--- src/rtl/ws2812_in.sv ---
// ws2812_in -- WS2812 (NeoPixel) single-wire receiver.
//
// Decodes the serial line into bytes. Each high pulse is timed; when it ends,
// the bit is '1' if the high time is at or above the slice threshold, and '0'
// otherwise. Bits are assembled MSB first. A long low period marks a frame
// reset (latch). After reset the block stays in SYNC and ignores the line
// until it has seen one full reset gap, so it never decodes a frame that it
// joined part-way through.
//
// Ports
//   clk_in          system clock
//   rst_n_in        asynchronous active-low reset
//   ws2812_data_in  asynchronous serial line
//   t_th_cnt_in     bit slice threshold, units of 2 clk_in (high >= th -> '1')
//   t_hmax_cnt_in   maximum legal high time, units of 2 clk_in
//   t_rst_cnt_in    low time that marks a frame reset, units of 2 clk_in
//   byte_vld_out    1-cycle strobe, byte_data_out valid
//   byte_data_out   last received byte, MSB = first bit on the wire
//   frame_rst_out   1-cycle strobe, frame reset detected
//   err_out         1-cycle strobe, protocol error
module ws2812_in #(
    parameter int SYNC_STAGES = 2,
    parameter int RST_W       = 16
) (
    input  logic             clk_in,
    input  logic             rst_n_in,
    input  logic             ws2812_data_in,
    input  logic [7:0]       t_th_cnt_in,
    input  logic [7:0]       t_hmax_cnt_in,
    input  logic [RST_W-1:0] t_rst_cnt_in,
    output logic             byte_vld_out,
    output logic [7:0]       byte_data_out,
    output logic             frame_rst_out,
    output logic             err_out
);

    typedef enum logic [1:0] {
        ST_SYNC = 2'd0,
        ST_IDLE = 2'd1,
        ST_HIGH = 2'd2,
        ST_LOW  = 2'd3
    } state_e;

    // Input synchronizer followed by one edge-detect flop.
    logic [SYNC_STAGES-1:0] sync_q;
    logic                   d_q;
    logic                   d, rise, fall;

    always_ff @(posedge clk_in or negedge rst_n_in) begin
        if (!rst_n_in) begin
            sync_q <= '0;
            d_q    <= 1'b0;
        end else begin
            sync_q <= {sync_q[SYNC_STAGES-2:0], ws2812_data_in};
            d_q    <= sync_q[SYNC_STAGES-1];
        end
    end

    assign d    = sync_q[SYNC_STAGES-1];
    assign rise = d & ~d_q;
    assign fall = ~d & d_q;

    state_e           state_q, state_d;
    logic [8:0]       h_cnt_q, h_cnt_d;
    logic [RST_W:0]   l_cnt_q, l_cnt_d;
    logic [6:0]       sreg_q, sreg_d;
    logic [2:0]       idx_q, idx_d;
    logic             vld_q, vld_d;
    logic [7:0]       data_q, data_d;
    logic             frst_q, frst_d;
    logic             err_q, err_d;

    // Comparisons are made on the counter without its LSB (2-clock units).
    logic [7:0]       h_units;
    logic [RST_W-1:0] l_units;
    logic             bit_v;

    assign h_units = h_cnt_q[8:1];
    assign l_units = l_cnt_q[RST_W:1];
    assign bit_v   = (h_units >= t_th_cnt_in);

    always_comb begin
        state_d = state_q;
        // Both counters run freely and saturate; they are cleared on entry
        // to the phase they measure.
        h_cnt_d = (h_cnt_q == '1) ? h_cnt_q : h_cnt_q + 9'd1;
        l_cnt_d = (l_cnt_q == '1) ? l_cnt_q : l_cnt_q + 1'b1;
        sreg_d  = sreg_q;
        idx_d   = idx_q;
        vld_d   = 1'b0;
        data_d  = data_q;
        frst_d  = 1'b0;
        err_d   = 1'b0;

        unique case (state_q)
            ST_SYNC: begin
                // Any high time restarts the search for a clean reset gap.
                if (d) begin
                    l_cnt_d = '0;
                end else if (l_units >= t_rst_cnt_in) begin
                    state_d = ST_IDLE;
                end
            end
            ST_IDLE: begin
                if (rise) begin
                    state_d = ST_HIGH;
                    h_cnt_d = '0;
                end
            end
            ST_HIGH: begin
                // An over-long high beats a fall seen in the same cycle.
                if (h_units > t_hmax_cnt_in) begin
                    err_d   = 1'b1;
                    sreg_d  = '0;
                    idx_d   = '0;
                    l_cnt_d = '0;
                    state_d = ST_SYNC;
                end else if (fall) begin
                    sreg_d  = {sreg_q[5:0], bit_v};
                    idx_d   = idx_q + 3'd1;
                    l_cnt_d = '0;
                    state_d = ST_LOW;
                    if (idx_q == 3'd7) begin
                        vld_d  = 1'b1;
                        data_d = {sreg_q, bit_v};
                    end
                end
            end
            ST_LOW: begin
                // A rise beats reaching the reset time in the same cycle.
                if (rise) begin
                    h_cnt_d = '0;
                    state_d = ST_HIGH;
                end else if (l_units >= t_rst_cnt_in) begin
                    frst_d  = 1'b1;
                    err_d   = (idx_q != 3'd0);
                    sreg_d  = '0;
                    idx_d   = '0;
                    state_d = ST_IDLE;
                end
            end
            default: state_d = ST_SYNC;
        endcase
    end

    always_ff @(posedge clk_in or negedge rst_n_in) begin
        if (!rst_n_in) begin
            state_q <= ST_SYNC;
            h_cnt_q <= '0;
            l_cnt_q <= '0;
            sreg_q  <= '0;
            idx_q   <= '0;
            vld_q   <= 1'b0;
            data_q  <= 8'h00;
            frst_q  <= 1'b0;
            err_q   <= 1'b0;
        end else begin
            state_q <= state_d;
            h_cnt_q <= h_cnt_d;
            l_cnt_q <= l_cnt_d;
            sreg_q  <= sreg_d;
            idx_q   <= idx_d;
            vld_q   <= vld_d;
            data_q  <= data_d;
            frst_q  <= frst_d;
            err_q   <= err_d;
        end
    end

    assign byte_vld_out  = vld_q;
    assign byte_data_out = data_q;
    assign frame_rst_out = frst_q;
    assign err_out       = err_q;

endmodule

--- config.mk ---
export PLATFORM = asap7
export DESIGN_NAME = ws2812_in
export DESIGN_NICKNAME = d
export VERILOG_FILES = /design/src/rtl/ws2812_in.sv
export SDC_FILE = /design/constraint.sdc
export NUM_CORES = 1
export LEC_CHECK = 0
export BUFFER_PORTS_ARGS = -buffer_cell BUFx3_ASAP7_75t_R
export CAP_MARGIN = 5
export CORE_MARGIN = 1.5
export CORE_UTILIZATION = 45
export CORNER = BC
export CTS_CLUSTER_SIZE = 8
export DETAILED_ROUTE_END_ITERATION = 7
export GPL_TIMING_DRIVEN = 1
export PLACE_DENSITY = 0.66
export RECOVER_POWER = 100
export REMOVE_ABC_BUFFERS = 1
export SLEW_MARGIN = 20
export SYNTH_ARGS = -nofsm -noshare
export SYNTH_HDL_FRONTEND = slang
export SYNTH_SLANG_ARGS = --single-unit
--- constraint.sdc ---
# times in ps, capacitances in fF
create_clock -name clk_in -period 340 [get_ports clk_in]
set_clock_uncertainty 20 [all_clocks]
set_input_delay 34 -clock clk_in [delete_from_list [all_inputs] [get_ports clk_in]]
set_output_delay 34 -clock clk_in [all_outputs]
set_load 0.5 [all_outputs]
==> results of run 1 <==
-- critical path: stages, from the launching register on --
cell,delay [ps]
DFFASRHQNx1,69
OA22x2,29
AO222x2,34
AND2x4,16
AO221x1,27
AO221x2,39
INVx1,41
AO21x1,19
-- what timing repair did --
item                                    CTS  global route
hold buffers                              9             0
endpoints found under the hold margin    53             0
endpoints found under the setup margin    0             0
-- cell families after synthesis --
kind of cell	share of synthesized area, %
fa+ha+maj	1.67
buf+inv	5.84
xor+xnor	8.75
other cells	0.0927
simple gates	23.1
compound gates	18.8
flops	41.8
-- metal layers --
layer / GRT usage (%) / up-vias / part of all wire (%) / routed length [µm]
M7: 0 / - / 0 / 0
M6: 0 / 0 / 0 / 0
M5: 1.99 / 0 / 4.4 / 35
M4: 1.72 / 32 / 6.0 / 48
M3: 10.8 / 115 / 49 / 389
M2: 12.5 / 1732 / 41 / 326
M1: - / 1217 / - / -
-- through the flow --
stage,instances,power (mW),setup slack (ps),hold WS [ps]
2_1_floorplan,351,0.432,67.0,-2.90
3_3_place_gp,470,0.466,56.7,11.5
3_5_place_dp,470,0.469,55.5,12.2
4_1_cts,487,0.583,46.5,5.82
5_1_grt,487,0.600,19.5,4.51
6_report,487,0.579,28.5,7.17
-- area by class of cell --
cell class	count	area, µm²	area share (%)
multi-input combinational	216	24.5	44.3
sequential	52	19.7	35.7
timing repair buffer	54	4.40	7.97
tie	52	2.27	4.12
tap	74	2.16	3.91
inverter	31	1.36	2.45
clock inverter	3	0.525	0.950
clock buffer	5	0.365	0.660
-- power breakdown --
group / leakage [nW] / switching, mW / total [mW] / internal, mW
Sequential: 5.47 / 0.0534 / 0.251 / 0.197
Combinational: 23.1 / 0.0790 / 0.215 / 0.136
Clock: 0.464 / 0.0849 / 0.114 / 0.0288
-- state kept, by name, summed over array words and instances (netlist names) --
signal and flops:
byte_vld_out 1, frame_rst_out 1, l_cnt_q 17, sync_q 2
sreg_q 7, err_out 1, byte_data_out 8, state_q 2
h_cnt_q 9, d_q 1, idx_q 3
-- cells in the mapped netlist (3+ instances only) --
cell         count  share of area [%]
OR4x1            8                1.7
AND3x1          10                1.9
DFFASRHQNx1     52                 42
MAJx2            6                1.7
OR3x1           25                4.6
OA211x2          7                1.7
OAI21x1         13                3.2
NAND2x1         22                4.1
OR2x2           14                2.6
XNOR2x1          5                1.9
OA22x2           4                1.2
AND2x2          17                3.2
XOR2x2           6                2.0
BUFx6f           5                1.5
INVx1           30                2.8
XNOR2x2         11                3.7
AO21x1           8                1.5
BUFx3            4               0.74
XOR2x1           3                1.1
NOR2x1          11                2.0
OA21x2          18                3.9
-- worst max path at each step --
stage             endpoint  depth (start not counted)  slack, ps
2_1_floorplan     idx_q[0]                          7         67
5_1_grt           idx_q[0]                          7         20
4_1_cts         l_cnt_q[3]                          7         46
6_report          idx_q[0]                          7         29
3_5_place_dp      idx_q[0]                          7         56
3_3_place_gp   l_cnt_q[15]                          7         57
==> metrics, run 1 <==
first-pass GRT wire length 1310 µm; Power Density 10500 nW/µm²; fin crit share 91.6%; Fmax 3210 MHz; RSZ-0062 raised after global routing no; Core ar. 102 µm²; count of cell types in the netlist 43; final core utilization 54.2%; vias in the first global route 2921; number of synthesized register bits 52; Avg Inst Size Synth 0.151 µm²; setup violators final 0; Worst R2R Setup Slack 29 ps; final hold viol count 0; die height 13.2 µm; Cell Area, Synth 47.2 µm²; final-report max-slew violation count 0; r2r endpoint idx_q[0]; routability cong. 0.512; DRT Pass-1 Iters 4; synth warn 1; largest net degree at the start of global routing 48; asr flop ratio synth 100%; CP Capture Type register; drt drc 0; PostCTS Resize Cnt 0; Root Driver BUFx2; Congestion Overflow GR 0; Mapped Cells 312; vias per cell 6.36; min Tclk post-route 311 ps; vias 3096; Setup TNS 0 ps; mean routed wirelength per cell 1.64 µm; crit path max fanout 11; VDD IR max 3.26 mV; initial DRC count 87; H-tree levels 2; Ports 46; share of cells above drive strength 1 38.0%; CTS tree done; cells on worst reg2reg path 7; CTS Buf Count 5; Crit Path Class reg2reg; post-route design area 55.3 µm²; Synth Flop Type DFFASRHQNx1; commonest non-fill, non-tap cells in the layout DFFASRHQNx1 (52), TIEHIx1 (52), BUFx3 (32); CP arrival 324 ps; layout net count 447; ANT nets after route 0; clk buf depth 2; Critical Path Start h_cnt_q[6]; number of max-cap violations 0; Setup crit start kind register; WL final 799 µm; GRT Util Overall 5.52%; Clk Latency, worst-skew pair 46 ps; Reg2Reg Launch Point h_cnt_q[6]; status completed; Pleak 29.0 nW; die area 175 µm²; Initial Util 46.3%; Tightest Hold Check Type in2async; Required @ worst endpoint 352 ps; slew margin rel. 45.6%; # port buffers 45; chip width 13.2 µm; Worst-Margin Slew 174 ps; post-detail-place hpwl 600 µm; Seq/Total Area, Yosys 41.8%; # rows 37; n_diodes 0; Setup Buffers After CTS 0; clk sinks 52; Fillers 571; area grow syn2layout 17.2%; area post-placement 54.1 µm²; clock slew at reported path FFs 41 ps
Note: power is estimated with default switching activity, not from simulation.
==> run 2, diff against run 1 <==
GPL_TIMING_DRIVEN = 0   (was 1)
clock period = 330 ps   (was 340 ps; I/O delays follow)
==> run 2 against run 1 <==
Global-route usage barely moved. Maximum frequency is 0.33% higher. Flip-flop and latch count is the same. Worst setup slack worse by 9.0 ps. Sequential power increased by 3%. Die area did not move. Critical endpoint is now sreg_q[2]. Combinational power increased by 3%. Wire length down 1.8%.
==> metrics, run 2 (synthesis results as in run 1) <==
area post-placement 54.1 µm²; Clock power frac 19.3%; number of flip-flops under the largest register name 17; post-route design area 55.2 µm²; number of max-cap violations 0; Reg2Reg Launch Point h_cnt_q[8]; commonest non-fill, non-tap cells in the layout DFFASRHQNx1 (52), TIEHIx1 (52), BUFx3 (32); combinational group share of total power 37.3%; Int Power 373 µW; Critical Path Start h_cnt_q[8]; GRT busiest layer M2; CP arrival 322 ps; Ports 46; VDD IR max 3.78 mV; Power Density 10800 nW/µm²; Worst R2R Setup Slack 20 ps; first-pass GRT wire length 1310 µm; Congestion Overflow GR 0; die area 175 µm²; Tightest Hold Check Type in2async; vias 3120; Core ar. 102 µm²; vias in the first global route 2925; # port buffers 45; GRT Util Overall 5.53%; slew margin rel. 47.6%; RSZ-0062 raised after global routing no; critical path's slowest cell DFFASRHQNx1; routability cong. 0.501; share of cells above drive strength 1 38.0%; Sw Ratio 37.4%; GRT M3 Usage 11.2%; final-report max-slew violation count 0; largest net degree at the start of global routing 49; # rows 37; status completed; PostCTS Resize Cnt 0; Pleak 29.0 nW; M4 wire length 48 µm; setup violators final 0; min Tclk post-route 310 ps; drt drc 0; area grow syn2layout 17.1%; Reg area 19.7 µm²; CTS Buf Count 5; Crit Path Class reg2reg; vias per cell 6.41; fin crit share 94.1%; post-detail-place hpwl 585 µm; DRT Pass-1 Iters 2; crit path max fanout 11; Setup Buffers After CTS 0; Initial Util 46.3%; clk sinks 52; die height 13.2 µm; Post-Place Setup Slack 42.4 ps; Required @ worst endpoint 341 ps; Fillers 586; Root Driver BUFx2; CP Cell Sequence OR2x2 > AND5x1 > AND4x1 > AO221x1 > AO221x1 > INVx2 > OAI21x1; Setup TNS 0 ps; Fmax 3220 MHz; layout net count 447; P_sw 223 µW; crit path to sreg_q[2]; wl on M2 312 µm; overall power 596 µW; GRT M2 Usage 12.0%; Crit path largest cell delay 69 ps; cells on worst reg2reg path 7; Final WS setup 19.6 ps; r2r endpoint sreg_q[2]; ANT nets after route 0; CP Capture Type register; final hold viol count 0; CTS tree done; H-tree levels 2; most frequent CP cell AO221x1; M4 GRT Util 1.85%; Worst-Margin Slew 168 ps; n_diodes 0; mean routed wirelength per cell 1.61 µm; multi-input logic area 24.5 µm²; clk buf depth 2; clock slew at reported path FFs 40 ps; Setup crit start kind register; Biggest register l_cnt_q; chip width 13.2 µm; Clk Latency, worst-skew pair 46 ps; DR WL M3 389 µm; initial DRC count 99; WL final 785 µm; Seq pwr share 43.4%
## run 2: layer usage
layer / vias up / part of all wire [%]
M1: 1212 / -
M2: 1770 / 40
M3: 101 / 50
M4: 35 / 6.1
M5: 2 / 4.5
M6: 0 / 0
M7: - / 0
## run 2: area by class of cell
| type | count | share of cell area, % |
|---|---|---|
| tie cells | 52 | 4.12 |
| well taps | 74 | 3.91 |
| clock inverters | 3 | 0.924 |
| clock buffers | 5 | 0.660 |
| repair buffers | 54 | 7.97 |
| flip-flops and latches | 52 | 35.7 |
| multi-input cells | 216 | 44.3 |
| inverters | 31 | 2.48 |
## run 2: worst min path at each step
stage / to / cells past startpoint / from
2_1_floorplan: byte_data_out[0] / 0 / rst_n_in
3_3_place_gp: sync_q[1] / 1 / sync_q[0]
3_5_place_dp: sync_q[1] / 1 / sync_q[0]
4_1_cts: l_cnt_q[4] / 5 / rst_n_in
5_1_grt: byte_data_out[0] / 5 / t_th_cnt_in[7]
6_report: l_cnt_q[2] / 5 / rst_n_in
## run 2: repair_timing
action,4_1_cts,5_1_grt
setup endpoints to repair,0,0
endpoints found under the hold margin,53,0
hold buffers,9,0
## run 2: power groups by stage
stage	logic, mW	registers (mW)	clock network, mW
after floorplan	0.188	0.257	0
after global placement	0.218	0.263	0
after detailed placement	0.220	0.263	0
after CTS	0.223	0.259	0.118
after global routing	0.232	0.263	0.124
final	0.222	0.258	0.115
## run 2: metrics by stage
step,cells,util [%],hold slack (ps)
final,487,54.2,5.60
after global routing,487,54.2,3.60
after global placement,470,53.1,11.2
after CTS,487,54.6,3.01
after detailed placement,470,53.1,11.5
after floorplan,351,-,-3.90
## run 2: worst max-delay path: cells and delay by family, from the launching register on
kind,cells,cell delay [ps]
DFF,1,69
AOI/OAI and AO/OA,3,83
buffers and inverters,1,31
and+or+nand+nor,3,87
==> run 3, diff against run 2 <==
CORE_UTILIZATION = 25   (was 45)
PLACE_DENSITY = not set   (was 0.66)
==> run 3 against run 2 <==
Non-clock buffer count is 1 lower. Sequential power barely moved. Sequential share of layout area decreased by 0.43 points. Critical path depth unchanged. Hold slack better by 4.7 ps. Maximum frequency rose by 0.20%. Final area rose by 1.2%. Wire length rose by 8.0%. Die area increased by 60%. Global-route usage is 1.8 points lower. Count of clock-buffer cells in the layout up 1. Combinational power barely moved. Critical endpoint is now idx_q[0].
==> metrics, run 3 (synthesis results as in run 1) <==
Worst Path Buf+Inv 1; Initial Util 25.5%; overall power 617 µW; final-report max-slew violation count 0; DR WL M3 421 µm; initial DRC count 36; post-detail-place hpwl 654 µm; CTS Buf Count 5; M4 wire length 47 µm; chip width 16.7 µm; family with the most delay on the worst path compound AO/OA/AOI/OAI gates; drt drc 0; worst hold start t_th_cnt_in[7]; DRT Pass-1 Iters 4; first-pass GRT wire length 1400 µm; final core utilization 30.2%; share of cells above drive strength 1 37.9%; Ports 46; setup violators final 0; Pleak 29.2 nW; VDD IR max 2.66 mV; H-tree levels 2; status completed; Root Driver BUFx4; ANT nets after route 0; number of max-cap violations 0; Reg2Reg Launch Point h_cnt_q[6]; largest net degree at the start of global routing 39; crit path max fanout 11; wl on M2 343 µm; critical path's slowest cell DFFASRHQNx1; die height 16.7 µm; mean routed wirelength per cell 1.66 µm; Core ar. 185 µm²; Crit path largest cell delay 65 ps; vias per cell 6.11; vias in the first global route 3058; CTS tree done; vias 3129; PostCTS Resize Cnt 0; slew margin rel. 56.2%; final hold viol count 0; GRT Util Overall 3.70%; commonest non-fill, non-tap cells in the layout DFFASRHQNx1 (52), TIEHIx1 (52), BUFx3 (32); Biggest register l_cnt_q; Setup TNS 0 ps; min Tclk post-route 310 ps; Tightest Hold Check Type in2reg; Power Density 11000 nW/µm²; layout net count 446; WL final 848 µm; RSZ-0062 raised after global routing no; CP arrival 321 ps; Clk Latency, worst-skew pair 45 ps; Crit Path Class reg2reg; Worst-Margin Slew 140 ps; # port buffers 45; clk buf depth 2; clock slew at reported path FFs 22 ps; CP Cell Sequence OA22x2 > AO222x2 > AND2x4 > AO221x1 > AO221x1 > INVx2 > AO21x1; # rows 50; Fmax 3230 MHz; CP Capture Type register; routability cong. 0.517; clk sinks 52; die area 280 µm²; Setup crit start kind register; Required @ worst endpoint 341 ps; fin crit share 93.9%; number of flip-flops under the largest register name 17; n_diodes 0; area grow syn2layout 18.5%; Critical Path Start h_cnt_q[6]; most frequent CP cell AO221x1; Congestion Overflow GR 0
run 3: report_power, final:
| part | switching (mW) | total, mW | leakage [nW] | internal, mW |
|---|---|---|---|---|
| logic | 0.0829 | 0.223 | 23.0 | 0.140 |
| registers | 0.0564 | 0.259 | 5.47 | 0.203 |
| clock network | 0.0806 | 0.135 | 0.663 | 0.0545 |
run 3: path summary, 6_finish.rpt:
kind                               endpoint  slack, ps  depth (start not counted)
hold / removal             byte_data_out[0]         10                          5
max in group asynchronous  byte_data_out[7]        207                          5
hold reg to reg                   sync_q[1]         12                          1
setup reg to reg                   idx_q[0]         20                          7
setup / recovery                   idx_q[0]         20                          7
min in group asynchronous        l_cnt_q[2]         20                          4
run 3: what timing repair did:
item                       in CTS  in global routing
hold buffers                    7                  1
setup endpoints to repair       0                  0
hold endpoints to repair       53                  1
setup buffers                   0                  0
run 3: per-stage QoR:
stage / area, µm² / std cells / setup slack [ps] / hold WS, ps
after CTS: 56.2 / 511 / 35.8 / 0.461
after global placement: 54.9 / 496 / 39.4 / 12.1
after detailed placement: 54.9 / 496 / 38.9 / 12.0
after global routing: 55.9 / 512 / 14.9 / 8.88
after floorplan: 48.0 / 351 / 57.0 / -3.90
final: 55.9 / 512 / 20.2 / 10.3
run 3: layout make-up:
cell class	instances	area, µm²
inverters	31	1.37
clock inverters	2	0.175
multi-input cells	216	24.5
well taps	100	2.92
clock buffers	6	0.685
fillers	890	129
flip-flops and latches	52	19.7
tie cells	52	2.27
repair buffers	53	4.33
run 3: layer usage:
| layer | track usage (%) | part of all wire [%] | vias up |
|---|---|---|---|
| M6 | 0 | 0 | 0 |
| M4 | 0.886 | 5.5 | 29 |
| M1 | - | - | 1215 |
| M3 | 7.72 | 50 | 118 |
| M5 | 1.47 | 4.1 | 0 |
| M2 | 7.86 | 40 | 1767 |
| M7 | 0 | 0 | - |
run 3: tightest hold or removal path, cell delays in order:
cell,delay (ps)
BUFx3,10
MAJx2,15
OA21x2,14
NAND2x1,5
OA21x2,11
